File: src/rtl/issue_window_scheduler.sv
// rtl/issue_window_scheduler.sv - 16-slot issue window dispatching to LSU, CSR and ALU ports
module issue_window_scheduler (
    input  logic          clk,
    input  logic          rst,
    input  logic          i_DriveFromDecode_1,
    output logic          o_FreeToDecode_1,
    input  logic [1167:0] i_Bundle_1168,
    input  logic [15:0]   i_ValidMask_16,
    input  logic          i_HasBranch_1,
    input  logic [3:0]    i_FirstBranchIndex_4,
    input  logic          i_Flush_1,
    output logic          o_DriveToLsu_1,
    input  logic          i_FreeFromLsu_1,
    output logic [72:0]   o_InstToLsu_73,
    output logic [3:0]    o_SlotToLsu_4,
    output logic          o_DriveToCsr_1,
    input  logic          i_FreeFromCsr_1,
    output logic [72:0]   o_InstToCsr_73,
    output logic [3:0]    o_SlotToCsr_4,
    output logic          o_DriveToAlu_1,
    input  logic          i_FreeFromAlu_1,
    output logic [72:0]   o_InstToAlu_73,
    output logic [3:0]    o_SlotToAlu_4,
    output logic [15:0]   o_Pending_16
);

    localparam int SLOTS  = 16;
    localparam int INST_W = 73;

    typedef enum logic {IDLE, ISSUE} stateT;

    stateT              state;
    stateT              stateNext;
    logic [15:0]        pending;
    logic [15:0]        pendingNext;
    logic [15:0]        isLsu;
    logic [15:0]        isCsr;
    logic [INST_W-1:0]  entries [SLOTS];

    logic [15:0]        capLsu;
    logic [15:0]        capCsr;
    logic [15:0]        keep;
    logic [15:0]        capPending;
    logic               capture;

    logic [4:0]         barrier;
    logic [15:0]        belowBarrier;
    logic [4:0]         lsuIdx;
    logic [4:0]         aluIdx;
    logic               csrReady;
    logic               inIssue;
    logic               lsuXfer;
    logic               csrXfer;
    logic               aluXfer;
    logic [15:0]        issued;
    logic [15:0]        remaining;

    // Lowest set bit index; 16 when the vector is empty
    function automatic logic [4:0] lowestSet(input logic [15:0] v);
        lowestSet = 5'd16;
        for (int k = SLOTS - 1; k >= 0; k--) begin
            if (v[k]) lowestSet = 5'(k);
        end
    endfunction

    // Decode incoming bundle: opcode class per slot and branch trimming
    always_comb begin
        capLsu = '0;
        capCsr = '0;
        keep   = '0;
        for (int k = 0; k < SLOTS; k++) begin
            capLsu[k] = (i_Bundle_1168[INST_W*k +: 7] == 7'b0000011) ||
                        (i_Bundle_1168[INST_W*k +: 7] == 7'b0100011) ||
                        (i_Bundle_1168[INST_W*k +: 7] == 7'b0101111);
            capCsr[k] = (i_Bundle_1168[INST_W*k +: 7] == 7'b1110011);
            keep[k]   = !i_HasBranch_1 || (4'(k) <= i_FirstBranchIndex_4);
        end
        capPending = i_ValidMask_16 & keep;
    end

    // Candidate selection: CSR slots split the window; nothing younger than a CSR issues before it
    always_comb begin
        barrier      = lowestSet(pending & isCsr);
        belowBarrier = '0;
        for (int k = 0; k < SLOTS; k++) begin
            belowBarrier[k] = (5'(k) < barrier);
        end
        lsuIdx   = lowestSet(pending & isLsu & belowBarrier);
        aluIdx   = lowestSet(pending & ~isLsu & ~isCsr & belowBarrier);
        csrReady = !barrier[4] && ((pending & belowBarrier) == 16'd0);
    end

    // Port outputs are pure muxes of registered state
    always_comb begin
        inIssue          = (state == ISSUE);
        o_FreeToDecode_1 = (state == IDLE) && !i_Flush_1 && !rst;
        o_Pending_16     = pending;
        o_DriveToLsu_1   = inIssue && !lsuIdx[4];
        o_SlotToLsu_4    = lsuIdx[3:0];
        o_InstToLsu_73   = entries[lsuIdx[3:0]];
        o_DriveToAlu_1   = inIssue && !aluIdx[4];
        o_SlotToAlu_4    = aluIdx[3:0];
        o_InstToAlu_73   = entries[aluIdx[3:0]];
        o_DriveToCsr_1   = inIssue && csrReady;
        o_SlotToCsr_4    = barrier[3:0];
        o_InstToCsr_73   = entries[barrier[3:0]];
    end

    // Transfers, next pending set and next state
    always_comb begin
        capture   = (state == IDLE) && i_DriveFromDecode_1 && o_FreeToDecode_1;
        lsuXfer   = o_DriveToLsu_1 && i_FreeFromLsu_1;
        csrXfer   = o_DriveToCsr_1 && i_FreeFromCsr_1;
        aluXfer   = o_DriveToAlu_1 && i_FreeFromAlu_1;
        issued    = (16'(lsuXfer) << o_SlotToLsu_4) |
                    (16'(csrXfer) << o_SlotToCsr_4) |
                    (16'(aluXfer) << o_SlotToAlu_4);
        remaining = pending & ~issued;
        stateNext = state;
        if (i_Flush_1) begin
            pendingNext = '0;
            stateNext   = IDLE;
        end else if (capture) begin
            pendingNext = capPending;
            if (capPending != 16'd0) stateNext = ISSUE;
        end else begin
            pendingNext = remaining;
            if (state == ISSUE && remaining == 16'd0) stateNext = IDLE;
        end
    end

    // State register
    always_ff @(posedge clk or posedge rst) begin
        if (rst) state <= IDLE;
        else     state <= stateNext;
    end

    // Pending register
    always_ff @(posedge clk or posedge rst) begin
        if (rst) pending <= '0;
        else     pending <= pendingNext;
    end

    // Entry and class storage; only meaningful where pending is set, so never reset
    always_ff @(posedge clk) begin
        if (capture) begin
            isLsu <= capLsu;
            isCsr <= capCsr;
            for (int k = 0; k < SLOTS; k++) begin
                entries[k] <= i_Bundle_1168[INST_W*k +: INST_W];
            end
        end
    end

endmodule

File: config.mk
export PLATFORM = asap7
export DESIGN_NAME = issue_window_scheduler
export DESIGN_NICKNAME = d
export VERILOG_FILES = /design/src/rtl/issue_window_scheduler.sv
export SDC_FILE = /design/constraint.sdc
export NUM_CORES = 2
export LEC_CHECK = 0
export ABC_AREA = 1
export BUFFER_PORTS_ARGS = -buffer_cell BUFx2_ASAP7_75t_R
export CAP_MARGIN = 20
export CORE_AREA = 1 1 48.7 48.9
export CORNER = WC
export CTS_CLUSTER_DIAMETER = 8
export DETAILED_ROUTE_END_ITERATION = 6
export DIE_AREA = 0 0 49.7 49.9
export GPL_TIMING_DRIVEN = 0
export PLACE_DENSITY_LB_ADDON = 0.25
export SYNTH_ARGS = -nofsm -noshare
export SYNTH_HDL_FRONTEND = slang
export SYNTH_SLANG_ARGS = --single-unit
File: constraint.sdc
# times in ps, capacitances in fF
create_clock -name clk -period 1860 [get_ports clk]
set_clock_uncertainty 5 [all_clocks]
set_input_delay 372 -clock clk [delete_from_list [all_inputs] [get_ports clk]]
set_output_delay 372 -clock clk [all_outputs]
set_load 0.5 [all_outputs]
==> impl_metrics.env <==
export IMPL_fin_crit_ps=1893
export IMPL_syn_avg_cell_area_um2=0.1076
export IMPL_rows=177
export IMPL_crit_required_ps=1483
export IMPL_r2r_slack_ps=591
export IMPL_clk_pin_slew_worst_paths_ps=21
export IMPL_synth_top_area_share_pct=33.60
export IMPL_n_antenna_cell=0
export IMPL_ys_warn_count=1
export IMPL_critical_path_max_fanout=10
export IMPL_ant_nets=0
export IMPL_fin_ws_ps=-32.99
export IMPL_violations="setup timing"
export IMPL_dr_pass1_iters=6
export IMPL_start_kind="flop"
export IMPL_hold_viol=0
export IMPL_tritoncts="done"
export IMPL_die_area_um2=2480
export IMPL_crit_slowest_cell="BUFx2"
export IMPL_clock_latency_ps=158
export IMPL_cts_buffers=106
export IMPL_netlist_instances=11090
export IMPL_drtIter0Drc=4334
export IMPL_grt_usage_pct=32.06
export IMPL_drc=0
export IMPL_synth_area_um2=1193
export IMPL_peakVddDrop_mv=1.298
export IMPL_grt_pass1_vias=110900
export IMPL_end_kind="output pin"
export IMPL_ys_seq_area_share_pct=29.86
export IMPL_finalSetupViolCount=30
export IMPL_rsz0062_at_grt="false"
export IMPL_die_w_um=49.70
export IMPL_ctsHoldBuffers=0
export IMPL_hold_path_class="flop to flop"
export IMPL_max_freq_ghz=0.5283
export IMPL_post_route_period_util_pct=101.8
export IMPL_layout_drive_gt1_share_pct=26.45
export IMPL_htreeDepth=3
export IMPL_finish_utilization_pct=60.89
export IMPL_cts_sinks=1217
export IMPL_ios=1447
export IMPL_io_buffers=1445
export IMPL_synth_ff_type="DFFHQNx1"
export IMPL_synth_async_reset_ratio_pct=1.397
export IMPL_critPathMaxStageDelay_ps=120
export IMPL_cts_buffer_depth=3
export IMPL_critPathArrivalTime_ps=1516
export IMPL_gr_total_overflow=0
export IMPL_power_density_nw_per_um2=2152
export IMPL_grt_first_pass_wirelength_um=88840
export IMPL_core_um2=2276
export IMPL_ys_top_cells_by_area="AO21x1, DFFHQNx1, NOR2x1, BUFx2, AND3x1"
export IMPL_slew_viol_final=0
export IMPL_via_per_inst=10.41
export IMPL_nNetsFinal=13860
export IMPL_tightest_slew_ps=291.7
export IMPL_hpwl_um=55220
export IMPL_worstSetupPathType="flop to output pin"
export IMPL_max_cap_violations=0
export IMPL_wire_per_inst_um=5.345
export IMPL_cts_root_buffer="BUFx16f"
export IMPL_synth_distinct_cells=36
export IMPL_area_growth_pct=16.13
export IMPL_hold_ws_ps=91.00
export IMPL_dieHeight_um=49.90
export IMPL_yosys_area_top_type="AO21x1"
export IMPL_p_leak_uw=17.49
export IMPL_finalWirelength_um=70560
export IMPL_status="finished with violations"
export IMPL_vias=137400
export IMPL_place_congestion=0.7844
export IMPL_start_util_pct=52.43
export IMPL_slew_headroom_pct=8.835
export IMPL_grt_max_degree=23
export IMPL_ys_seq_elements=1217
==> synthesized netlist by cell type, types with 5 or more instances <==
cell	instances
OAI21x1	202
AND4x1	77
AND3x1	834
AO32x1	35
INVx1	861
NOR3x1	20
OA211x2	138
INVx2	5
NAND3x1	15
NAND2x1	279
AOI21x1	172
DFFASRHQNx1	17
BUFx2	1080
OR3x1	144
OA21x2	365
AO21x1	4584
AO221x1	20
NOR2x1	906
BUFx3	18
AND2x2	89
DFFHQNx1	1200
NOR2x2	6
==> final timing paths <==
check | to | depth (start not counted) | start
worst max-delay path | o_InstToAlu_73[62] | 26 | o_Pending_16[11]$_DFF_PP0_
worst min-delay path | entries[15][4]$_DFFE_PP_ | 1 | entries[15][4]$_DFFE_PP_
worst max register to register | inIssue$_DFFE_PP0P_ | 29 | o_Pending_16[10]$_DFF_PP0_
worst min register to register | entries[15][4]$_DFFE_PP_ | 1 | entries[15][4]$_DFFE_PP_
max in group asynchronous | o_Pending_16[12]$_DFF_PP0_ | 2 | rst
min in group asynchronous | o_Pending_16[15]$_DFF_PP0_ | 2 | rst
==> repair_timing <==
item,in CTS,in global routing
setup buffers,1,6
setup endpoints to repair,71,52
gates resized for setup,22,20
pin swaps,0,3
endpoints found under the hold margin,0,0
==> cells in the final DEF, fill, tap and decap left out, types with 10 or more instances in the layout <==
cell type,n
AND3x1,834
BUFx2,2514
AND4x1,77
AND2x2,89
DFFHQNx1,1200
CKINVDCx10,10
NAND2x1,275
CKINVDCx8,22
AO32x1,35
TIEHIx1,17
BUFx3,27
INVx1,860
AOI21x1,172
DFFASRHQNx1,17
NOR2x1,906
NAND3x1,15
AO21x1,4584
CKINVDCx5p33,12
OA21x2,365
OAI21x1,202
OA211x2,138
BUFx4f,10
BUFx24,106
NOR3x1,20
AO221x1,20
OR3x1,144
==> per-stage QoR <==
step           instances  power, uW  setup WS (ps)  setup TNS [ps]  area, um^2
2_1_floorplan      11100       1733          526.3               0        1194
3_3_place_gp       12990       2076          24.88               0        1312
3_5_place_dp       12990       2089          68.21               0        1313
4_1_cts            13190       2902         -4.474          -6.950        1385
5_1_grt            13200       2984          3.187               0        1386
6_report           13200       2983         -32.99          -345.1        1386
==> cell families (layout without fill, tap and decap cells) <==
group | count (synthesis) | in the layout | synth area share, %
other | 1 | 17 | 0.003665
AO/OA/AOI/OAI | 5519 | 5519 | 42.35
flip-flops | 1217 | 1217 | 29.86
buffers and inverters | 1970 | 3625 | 9.965
AND/OR/NAND/NOR | 2380 | 2380 | 17.82
==> power breakdown <==
group	leakage, uW	total, uW	switching [uW]	internal [uW]
registers	3.62	976	152	820
logic	12.5	1170	621	533
clock network	1.34	841	323	517
==> per-layer routing <==
layer,vias up,share of wire [%],track usage (%),routed length [um]
M1,41470,-,-,-
M2,67510,23,57.93,16510
M3,22150,38,53.14,26850
M4,5273,24,26.59,17270
M5,915,12,22.37,8609
M6,78,1.4,1.337,984
M7,-,0.46,1.052,326
==> state kept, by name (all words and copies together), names as in the netlist <==
signal and cells:
inIssue 1, entries 1168, isCsr 16, o_Pending_16 16, isLsu 16
==> area by class of cell <==
type | count | area [um^2]
Inverter | 869 | 38.21
Clock buffer | 126 | 50.84
Clock inverter | 75 | 20.89
Timing Repair Buffer | 1456 | 106.4
Multi-Input combinational cell | 7899 | 718.3
Sequential cell | 1217 | 356.4
Tap cell | 443 | 12.92
Buffer | 1099 | 81.23
Fill cell | 12910 | 890.2
Tie cell | 17 | 0.7436
==> critical path, delay by kind of cell, from the launching register on <==
kind | cells | cell delay [ps]
buf+inv | 7 | 480
compound gates | 9 | 306
simple gates | 10 | 422
flops | 1 | 117
No activity file was read; power rests on OpenSTA's default activity.
